$ cat src/rtl/game_screen_hold_anim_if.sv
// Pixel-side bus between the OLED driver / screen mux and the hold-tutorial screen.
interface game_screen_hold_anim_if;
  logic [6:0]  x;
  logic [5:0]  y;
  logic        frame_begin;
  logic        btn;
  logic        restart;
  logic [15:0] oled_data;
  logic        done;

  modport master (output x, y, frame_begin, btn, restart, input oled_data, done);
  modport slave  (input x, y, frame_begin, btn, restart, output oled_data, done);
endinterface

$ cat src/rtl/game_screen_hold_anim.sv
// Press-and-hold tutorial screen: blinking prompt, sliding hand sprite,
// progress bar that fills while the button is held, done once complete.
module game_screen_hold_anim #(
  parameter int          BLINK_FRAMES       = 30,
  parameter int          HOLD_FRAMES        = 60,
  parameter int          PRESS_OFFSET       = 2,
  parameter logic [15:0] BG_COLOUR          = 16'h001F,
  parameter logic [15:0] FG_COLOUR          = 16'hFFFF,
  parameter logic [15:0] BAR_COLOUR         = 16'h07E0,
  parameter logic [15:0] BTN_COLOUR         = 16'hF800,
  parameter logic [15:0] BTN_PRESSED_COLOUR = 16'hFFE0
) (
  input  logic                    clk,
  input  logic                    reset,
  game_screen_hold_anim_if.slave  bus
);

  typedef enum logic [1:0] {S_PROMPT, S_HOLD, S_DONE} state_t;

  state_t      r_state, w_state_nxt;
  logic [6:0]  r_hold_cnt, w_hold_nxt;
  logic [7:0]  r_frame_cnt;
  logic        r_blink_on;
  logic        r_btn_q;
  logic [15:0] r_oled;
  logic        r_done;
  logic        w_done_d, w_show_press, w_show_hold;

  // restart acts on any cycle and pre-empts the frame-rate FSM advance
  always_ff @(posedge clk or posedge reset) begin
    if (reset) begin
      r_state    <= S_PROMPT;
      r_hold_cnt <= '0;
    end else if (bus.restart) begin
      r_state    <= S_PROMPT;
      r_hold_cnt <= '0;
    end else if (bus.frame_begin) begin
      r_state    <= w_state_nxt;
      r_hold_cnt <= w_hold_nxt;
    end
  end

  always_comb begin
    w_state_nxt = r_state;
    w_hold_nxt  = r_hold_cnt;
    case (r_state)
      S_PROMPT: if (bus.btn) begin
        w_hold_nxt  = 7'd1;
        w_state_nxt = (HOLD_FRAMES == 1) ? S_DONE : S_HOLD;
      end
      S_HOLD: begin
        if (!bus.btn) begin
          w_state_nxt = S_PROMPT;
          w_hold_nxt  = '0;
        end else if (r_hold_cnt == 7'(HOLD_FRAMES - 1)) begin
          w_state_nxt = S_DONE;
          w_hold_nxt  = 7'(HOLD_FRAMES);
        end else begin
          w_hold_nxt  = r_hold_cnt + 7'd1;
        end
      end
      default: ;
    endcase
  end

  always_comb begin
    w_done_d     = (r_state == S_DONE);
    w_show_press = ((r_state == S_PROMPT) && r_blink_on) || (r_state == S_DONE);
    w_show_hold  = (r_state == S_HOLD) || (r_state == S_DONE);
  end

  // blink and button sample run every frame regardless of state or restart
  always_ff @(posedge clk or posedge reset) begin
    if (reset) begin
      r_frame_cnt <= '0;
      r_blink_on  <= 1'b1;
      r_btn_q     <= 1'b0;
    end else if (bus.frame_begin) begin
      r_btn_q <= bus.btn;
      if (r_frame_cnt == 8'(BLINK_FRAMES - 1)) begin
        r_frame_cnt <= '0;
        r_blink_on  <= ~r_blink_on;
      end else begin
        r_frame_cnt <= r_frame_cnt + 8'd1;
      end
    end
  end

  logic [6:0]  w_x, w_y, w_hoff;
  logic        w_bar_ol, w_bar_fill, w_hand, w_btn, w_press, w_holdtxt;
  logic [15:0] w_pix;

  always_comb begin
    w_x    = bus.x;
    w_y    = {1'b0, bus.y};
    w_hoff = r_btn_q ? 7'(PRESS_OFFSET) : 7'd0;

    w_bar_ol   = (((w_y == 7'd1) || (w_y == 7'd6)) && (w_x >= 7'd2) && (w_x <= 7'd93)) ||
                 (((w_x == 7'd2) || (w_x == 7'd93)) && (w_y >= 7'd1) && (w_y <= 7'd6));
    w_bar_fill = (w_x >= 7'd3) && ({1'b0, w_x} <= (8'd2 + {1'b0, r_hold_cnt})) &&
                 (w_y >= 7'd2) && (w_y <= 7'd5);
    w_hand     = (w_x >= 7'd30) && (w_x <= 7'd60) &&
                 (w_y >= 7'd8 + w_hoff) && (w_y <= 7'd48 + w_hoff) &&
                 ((w_x <= 7'd31) || (w_x >= 7'd59) ||
                  (w_y <= 7'd9 + w_hoff) || (w_y >= 7'd47 + w_hoff));
    w_btn      = (w_x >= 7'd45) && (w_x <= 7'd57) && (w_y >= 7'd55) && (w_y <= 7'd59);
    w_press    = w_show_press && (w_x >= 7'd3) && (w_x <= 7'd26) && (w_y >= 7'd12) && (w_y <= 7'd16);
    w_holdtxt  = w_show_hold && (w_x >= 7'd3) && (w_x <= 7'd21) && (w_y >= 7'd24) && (w_y <= 7'd28);

    w_pix = BG_COLOUR;
    if (w_x > 7'd95)              w_pix = BG_COLOUR;
    else if (w_bar_ol)            w_pix = FG_COLOUR;
    else if (w_bar_fill)          w_pix = BAR_COLOUR;
    else if (w_hand)              w_pix = FG_COLOUR;
    else if (w_btn)               w_pix = r_btn_q ? BTN_PRESSED_COLOUR : BTN_COLOUR;
    else if (w_press | w_holdtxt) w_pix = FG_COLOUR;
  end

  always_ff @(posedge clk or posedge reset) begin
    if (reset) begin
      r_oled <= BG_COLOUR;
      r_done <= 1'b0;
    end else begin
      r_oled <= w_pix;
      r_done <= w_done_d;
    end
  end

  assign bus.oled_data = r_oled;
  assign bus.done      = r_done;

endmodule

$ cat src/flat_wrapper.sv
// flat-port wrapper written by rule: the top's interface ports become plain ports
module game_screen_hold_anim_flat 
#(
  parameter int          BLINK_FRAMES       = 30,
  parameter int          HOLD_FRAMES        = 60,
  parameter int          PRESS_OFFSET       = 2,
  parameter logic [15:0] BG_COLOUR          = 16'h001F,
  parameter logic [15:0] FG_COLOUR          = 16'hFFFF,
  parameter logic [15:0] BAR_COLOUR         = 16'h07E0,
  parameter logic [15:0] BTN_COLOUR         = 16'hF800,
  parameter logic [15:0] BTN_PRESSED_COLOUR = 16'hFFE0
)
  (clk, reset, bus_x, bus_y, bus_frame_begin, bus_btn, bus_restart, bus_oled_data, bus_done);
  game_screen_hold_anim_if bus_i ();
  input  logic clk;
  input  logic reset;
  input wire logic [$bits(bus_i.x)-1:0] bus_x;
  input wire logic [$bits(bus_i.y)-1:0] bus_y;
  input wire logic [$bits(bus_i.frame_begin)-1:0] bus_frame_begin;
  input wire logic [$bits(bus_i.btn)-1:0] bus_btn;
  input wire logic [$bits(bus_i.restart)-1:0] bus_restart;
  output wire logic [$bits(bus_i.oled_data)-1:0] bus_oled_data;
  output wire logic [$bits(bus_i.done)-1:0] bus_done;
  assign bus_i.x = bus_x;
  assign bus_i.y = bus_y;
  assign bus_i.frame_begin = bus_frame_begin;
  assign bus_i.btn = bus_btn;
  assign bus_i.restart = bus_restart;
  assign bus_oled_data = bus_i.oled_data;
  assign bus_done = bus_i.done;
  game_screen_hold_anim #(.BLINK_FRAMES(BLINK_FRAMES), .HOLD_FRAMES(HOLD_FRAMES), .PRESS_OFFSET(PRESS_OFFSET), .BG_COLOUR(BG_COLOUR), .FG_COLOUR(FG_COLOUR), .BAR_COLOUR(BAR_COLOUR), .BTN_COLOUR(BTN_COLOUR), .BTN_PRESSED_COLOUR(BTN_PRESSED_COLOUR)) u_core (.clk(clk), .reset(reset), .bus(bus_i));
endmodule
$ cat config.mk
export PLATFORM = asap7
export DESIGN_NAME = game_screen_hold_anim_flat
export DESIGN_NICKNAME = d
export VERILOG_FILES = /design/src/rtl/game_screen_hold_anim_if.sv /design/src/rtl/game_screen_hold_anim.sv /design/src/flat_wrapper.sv
export SDC_FILE = /design/constraint.sdc
export NUM_CORES = 1
export LEC_CHECK = 0
export BUFFER_PORTS_ARGS = -buffer_cell BUFx2_ASAP7_75t_R
export CAP_MARGIN = 30
export CORE_UTILIZATION = 50
export CORNER = BC
export CTS_CLUSTER_SIZE = 10
export DETAILED_ROUTE_END_ITERATION = 8
export PLACE_DENSITY = 0.73
export REMOVE_ABC_BUFFERS = 1
export SYNTH_ARGS = -nofsm -noshare
export SYNTH_HDL_FRONTEND = slang
export SYNTH_SLANG_ARGS = --single-unit
$ cat constraint.sdc
# times in ps, capacitances in fF
create_clock -name clk -period 290 [get_ports clk]
set_clock_uncertainty 15 [all_clocks]
set_input_delay 14.5 -clock clk [delete_from_list [all_inputs] [get_ports clk]]
set_output_delay 14.5 -clock clk [all_outputs]
set_load 10 [all_outputs]
==> results.md, run 1 <==
* Outcome: finished, final reports clean
* Clk buf depth at 2
* Average via count per standard cell at 6.53
* Most area-hungry cell type in the Yosys netlist: DFFASRHQNx1
* Global placer's final weighted congestion at 0.552
* Area growth from synthesis to layout at 15.2%
* WL/cell at 1.56 um
* Post-Place Cells at 330
* CTS root buffer: BUFx2
* Highest ir drop seen on vdd at 3440 uV
* M3 wire len at 266 um
* Class of the most critical setup path: register to register
* Classification of the worst-slack hold path: primary input to asynchronous set/reset pin
* Site row count at 28
* Final max-slew violation count at 0
* Slowest cell on the critical path: DFFASRHQNx1
* Worst R2R Path Depth at 7
* Share of flip-flops with an asynchronous set or reset at 1.00
* Max Clk Rate at 4000 MHz
* Fin. Hold Viols at 0
* Worst setup margin at 40.1 ps
* Number of instances resized during post-cts repair at 0
* Fraction of the core area covered by cells at the end of the flow at 0.589
* PD cells at 12300 nW/um2
* Syn Std Cell Area at between 20 and 30 um2
* RR Endpoint: u_core.bus.oled_data[10]
* Post-route DRC at 0
* Port Buffers at 34
* Clock transition at the registers of the reported paths at 28 ps
* Leakage dissipation at 18.7 nW
* Remaining antenna violation count at 0
* TritonCTS clock tree: built
* Actual transition at the worst max-transition pin at 55.4 ps
* Share of cells above drive strength 1 at 0.394
* Yosys warning count at 1
* Total Negative Setup Slacks at 0 ps
* Synthesized area per cell at 0.122 um2
* Relative slew slack at 0.827
* Routed length on M2 at roughly 200 um
* Slowest cell delay on critical path at 59 ps
* Nature of the critical path endpoint: register
* Area of the core at 57.6 um2
* Pre-CTS WS at around 46 ps
* Critical-path maximum fanout at 6
* Antenna diode count at 0
* Leading cell types in the layout, fill and taps excluded: BUFx2, INVx1, DFFASRHQNx1, TIEHIx1, AO21x1
* Aggregate global-route resource usage at 0.0719
* Portion of synthesized cell area occupied by the leading cell type at 0.296
* Number of clock sinks at 23
* Sequence of cells on the critical path: OR4x2 -> MAJx2 -> AND2x4 -> OA211x2 -> AOI221x1 -> AND2x2 -> AO221x2
* Non-Filler Cell Area, Final at 33.9 um2
* Flop and latch count out of synthesis at 23
* Most common cell after layout, fill and taps aside: BUFx2
* 1st-pass router iterations at 2
* Pin count of the biggest net entering global routing at 14
* Die Height at 9.67 um
* Cell area after placement at about 33 um2
* Via count at 2252
* Slack of the worst reg-to-reg path at 40 ps
* H-Tree Depth at 1
* Number of maximum-capacitance constraint violations at 0
* Cts bufs inserted at 3
* Number of top-level pins at 35
* Worst Path Arrival at 258 ps
* Sequential element share of the synthesized area at 0.296
* Post-synth cell types at 36
* Area contributors post-synth: DFFASRHQNx1, BUFx2, AO21x1, OA21x2, AND3x1
* Grt ovf at 0
* Number of standard cells in the layout, taps in and fillers out at 345
* Data required time at the worst endpoint at 298 ps
* Initial Util at 0.512
* Die area at 93.6 um2
* RSZ-0062 raised after global routing: false
* Starting DRT DRC Count at 72
* Final Routed Wirelength at 539 um
* Source-to-sink clock delay at the later pin of the worst-skew pair at 36 ps
* Count of final setup violators at 0
* Via count of the first global-routing pass at roughly 2000
* M4 Routed Length at 51 um
* Cells after Synth at roughly 240
* Period minus WS final at 250 ps
* Die boundary width at 9.67 um
* First-pass GRT wire length at approximately 870 um
* Total half-perimeter wirelength after legalization and detailed placement at 430 um
* # Post-CTS Setup Buffers at 0
* Top_reg_cell synth: DFFASRHQNx1
* Number of nets in the layout at 308
* Origin of the critical flop-to-flop path: u_core.r_hold_cnt[4]
* Startpoint type of the worst setup path: register
* Period utilisation layout at 0.862
==> layout make-up <==
cell class                 instances  area [um2]
clock buffer                       4       0.452
inverter                          28        1.22
multi-input combinational        161        17.2
tie                               23        1.01
timing repair buffer              50        3.72
tap                               56        1.63
sequential                        23        8.72
fill                             331        23.6
==> where the power goes <==
part | internal [W] | switching (W) | leakage (nW)
clock network | 0.0000374 | 0.0000353 | 0.359
registers | 0.000139 | 0.0000333 | 2.58
logic | 0.0000860 | 0.0000878 | 15.8
==> state kept, by name, indices dropped and copies added (netlist names) <==
signal                count
u_core.bus.done           1
u_core.bus.oled_data      3
u_core.r_blink_on         1
u_core.r_btn_q            1
u_core.r_frame_cnt        8
u_core.r_hold_cnt         7
u_core.r_state            2
==> Yosys cell counts, types with 2 or more instances <==
library cell  count
AO31x2            2
OAI21x1           6
OA21x2           15
AND4x1            6
XOR2x2            5
AO221x1           2
AO32x1            2
OA211x2           6
OR2x2             9
BUFx2            25
AND3x1           15
OR4x1             7
DFFASRHQNx1      23
BUFx3             2
NOR2x1            8
MAJx2             2
INVx1            28
AND2x2            9
XNOR2x2           6
OR5x1             4
BUFx6f            2
OR3x1            13
AOI221x1          2
AO21x1           20
NAND2x1          12
==> through the flow <==
step,power [W],hold WS [ps]
2_1_floorplan,0.000309,3.93
3_5_place_dp,0.000345,15.7
5_1_grt,0.000431,0.888
6_report,0.000418,0.521
4_1_cts,0.000419,0.206
3_3_place_gp,0.000343,15.8
==> routing by layer <==
layer | track usage | part of all wire | vias up
M7 | 0 | 0 | -
M6 | 0 | 0 | 0
M5 | 0.0164 | 0.032 | 0
M4 | 0.0176 | 0.095 | 21
M3 | 0.149 | 0.49 | 141
M2 | 0.165 | 0.37 | 1189
M1 | - | - | 901
==> worst max path at each step <==
stage	start	to	slack, ps
floorplan	u_core.r_hold_cnt[3]	u_core.bus.oled_data[10]	35
global placement	u_core.r_hold_cnt[4]	u_core.bus.oled_data[10]	49
detailed placement	u_core.r_hold_cnt[4]	u_core.bus.oled_data[10]	46
CTS	u_core.r_hold_cnt[4]	u_core.bus.oled_data[10]	41
global route	u_core.r_hold_cnt[4]	u_core.bus.oled_data[10]	35
finish	u_core.r_hold_cnt[4]	u_core.bus.oled_data[10]	40
==> worst max-delay path: cells and delay by family, from the launching register on <==
kind | cells | cell delay, ps
DFF | 1 | 59
and+or+nand+nor | 3 | 75
AOI/OAI and AO/OA | 3 | 62
adders and majority gates | 1 | 26
==> cells by family after synthesis <==
| family | count (synthesis) | share of synthesized area |
|---|---|---|
| buffers and inverters | 57 | 0.119 |
| other | 1 | 0.00149 |
| xor gates and xnor gates | 11 | 0.0599 |
| AOI/OAI and AO/OA | 61 | 0.239 |
| and+or+nand+nor | 87 | 0.275 |
| adders and majority gates | 2 | 0.00891 |
| DFF | 23 | 0.296 |
==> what timing repair did <==
item,4_1_cts,5_1_grt
hold buffers,11,0
hold endpoints to repair,16,0
endpoints found under the setup margin,0,0
Power figures use the tool's default switching activity.
==> inputs of run 2 (changes only) <==
Clock period 290 ps to 260 ps, I/O delays scaled along.
==> run 2 against run 1 <==
Sequential cell count stayed put. Worst setup slack worse by 13 ps. Fmax is 7.3% higher. Sequential power is 12% higher. Critical path type unchanged. Critical endpoint unchanged. Largest cell class unchanged.
==> results.md, run 2 (synthesized netlist as in run 1, its figures left out) <==
* Number of instances resized during post-cts repair at 0 (unchanged)
* Hold_sp: bus_x[6]
* 1st-pass router iterations at 6 (was 2)
* Internal power component at 0.000292 W (was 0.000262 W)
* Routed length on M2 at 189 um (was 202 um)
* Die boundary width at 9.67 um (unchanged)
* Number of standard cells in the layout, taps in and fillers out at 346 (was 345)
* Final Routed Wirelength at 520 um (was 539 um)
* Share of cells above drive strength 1 at 0.397 (was 0.394)
* Via count of the first global-routing pass at 2051 (was 2029)
* Port Buffers at 34 (unchanged)
* Post-route DRC at 0 (unchanged)
* Global placer's final weighted congestion at 0.562 (was 0.552)
* M4 Routed Length at 59 um (was 51 um)
* Initial Util at 0.512 (unchanged)
* Leading cell types in the layout, fill and taps excluded: BUFx2, INVx1, DFFASRHQNx1, TIEHIx1, AO21x1 (unchanged)
* Final Power at 0.000467 W (was 0.000418 W)
* Actual transition at the worst max-transition pin at 54.4 ps (was 55.4 ps)
* Total Negative Setup Slacks at 0 ps (unchanged)
* Number of top-level pins at 35 (unchanged)
* Grt ovf at 0 (unchanged)
* Worst Path Arrival at 242 ps (was 258 ps)
* Relative contribution of the clock network to total power at 0.177 (was 0.174)
* Max reg flops at 8 (unchanged)
* Non-Filler Cell Area, Final at 34.0 um2 (was 33.9 um2)
* Clk buf depth at 2 (unchanged)
* Startpoint type of the worst setup path: register (unchanged)
* Class of the most critical setup path: register to register (unchanged)
* Sequential share of power at 0.411 (about the same)
* Source-to-sink clock delay at the later pin of the worst-skew pair at 36 ps (about the same)
* Origin of the critical flop-to-flop path: u_core.r_hold_cnt[4] (unchanged)
* Data required time at the worst endpoint at 269 ps (was 298 ps)
* Period utilisation layout at 0.896 (was 0.862)
* PD cells at 13700 nW/um2 (was 12300 nW/um2)
* Worst R2R Path Depth at 7 (unchanged)
* Starting DRT DRC Count at 89 (was 72)
* Nature of the critical path endpoint: register (unchanged)
* Pin count of the biggest net entering global routing at 18 (was 14)
* Fraction of power consumed by combinational cells at 0.412 (was 0.415)
* Slack of the worst reg-to-reg path at 27 ps (was 40 ps)
* Area of the core at 57.6 um2 (unchanged)
* M3 wire len at 250 um (was 266 um)
* Remaining antenna violation count at 0 (unchanged)
* Max Clk Rate at 4290 MHz (was 4000 MHz)
* Average via count per standard cell at 6.66 (was 6.53)
* Final max-slew violation count at 0 (unchanged)
* Area growth from synthesis to layout at 15.5% (was 15.2%)
* RSZ-0062 raised after global routing: false (unchanged)
* Site row count at 28 (unchanged)
* CTS root buffer: BUFx2 (unchanged)
* Number of clock sinks at 23 (unchanged)
* Post-Place Cells at 331 (was 330)
* # Post-CTS Setup Buffers at 0 (unchanged)
* RR Endpoint: u_core.bus.oled_data[10] (unchanged)
* H-Tree Depth at 1 (unchanged)
* Largest Register: u_core.r_frame_cnt (unchanged)
* Fin. Hold Viols at 0 (unchanged)
* Number of cells on the worst hold path at 3
* Cts bufs inserted at 3 (unchanged)
* Die area at 93.6 um2 (unchanged)
* Aggregate global-route resource usage at 0.0705 (was 0.0719)
* Sw frac at 0.374 (about the same)
* Highest ir drop seen on vdd at 3540 uV (was 3440 uV)
* Number of nets in the layout at 309 (was 308)
* Total half-perimeter wirelength after legalization and detailed placement at 411 um (was 430 um)
* Antenna diode count at 0 (unchanged)
* Period minus WS final at 233 ps (was 250 ps)
* Power spent charging and discharging nets at 0.000175 W (was 0.000156 W)
* First-pass GRT wire length at 853 um (was 871 um)
* Leakage dissipation at 18.9 nW (was 18.7 nW)
* WL/cell at 1.50 um (was 1.56 um)
* Clock transition at the registers of the reported paths at 29 ps (was 28 ps)
* Critical-path maximum fanout at 5 (was 6)
* Number of maximum-capacitance constraint violations at 0 (unchanged)
* Die Height at 9.67 um (unchanged)
* Cell area after placement at 32.8 um2 (was 32.7 um2)
* Count of final setup violators at 0 (unchanged)
* Most common cell after layout, fill and taps aside: BUFx2 (unchanged)
* Via count at 2304 (was 2252)
* Classification of the worst-slack hold path: primary input to register (was primary input to asynchronous set/reset pin)
* Worst min-delay path endpoint: u_core.bus.oled_data[4]
* Relative slew slack at 0.830 (was 0.827)
* Outcome: finished, final reports clean (unchanged)
* TritonCTS clock tree: built (unchanged)
[run 2: changes by cell type in the layout (fill, tap and decap cells not counted)]
cell / delta
BUFx3: +1
[run 2: worst max path at each step]
stage          slack, ps                       end                  from
2_1_floorplan          5  u_core.bus.oled_data[10]  u_core.r_hold_cnt[3]
3_3_place_gp          32      u_core.r_hold_cnt[6]     u_core.r_state[0]
3_5_place_dp          31  u_core.bus.oled_data[10]  u_core.r_hold_cnt[4]
4_1_cts               27  u_core.bus.oled_data[10]  u_core.r_hold_cnt[4]
5_1_grt               23      u_core.r_hold_cnt[6]     u_core.r_state[0]
6_report              27  u_core.bus.oled_data[10]  u_core.r_hold_cnt[4]
[run 2: power by group through the flow]
stage	clock, W	sequential [W]	combinational (W)
after floorplan	0	0.000194	0.000150
after global placement	0	0.000195	0.000187
after detailed placement	0	0.000196	0.000188
after CTS	0.0000849	0.000192	0.000193
after global routing	0.0000874	0.000194	0.000201
final	0.0000829	0.000192	0.000192
[run 2: critical path: stages, from the launching register on]
cell         delay, ps
DFFASRHQNx1         47
OR4x2               40
MAJx2               26
AND2x4              15
OA211x2             27
AOI221x1            15
AND2x2              16
AO221x2             19
[run 2: final cells by class]
type	instances	area (um2)
clock buffers	4	0.452
inverters	28	1.22
well taps	56	1.63
multi-input cells	161	17.2
repair buffers	51	3.81
tie cells	23	1.01
fillers	319	23.5
flip-flops and latches	23	8.72
[run 2: routing by layer]
| metal | vias up | share of wire | GRT usage |
|---|---|---|---|
| M1 | 903 | - | - |
| M2 | 1204 | 0.36 | 0.163 |
| M3 | 170 | 0.48 | 0.141 |
| M4 | 27 | 0.11 | 0.0185 |
| M5 | 0 | 0.038 | 0.0207 |
| M6 | 0 | 0 | 0 |
| M7 | - | 0 | 0 |
[run 2: timing repair]
item	4_1_cts	5_1_grt
hold buffers	11	0
hold endpoints to repair	27	0
endpoints found under the setup margin	0	0
[run 2: per-stage QoR]
step / utilization / hold WS (ps) / setup slack, ps
after global placement: 0.569 / 6.54 / 32.2
after detailed placement: 0.569 / 6.44 / 31.5
after global routing: 0.591 / 2.81 / 23.2
after CTS: 0.591 / 1.11 / 27.3
after floorplan: - / 2.43 / 5.21
final: 0.591 / 2.92 / 27.0
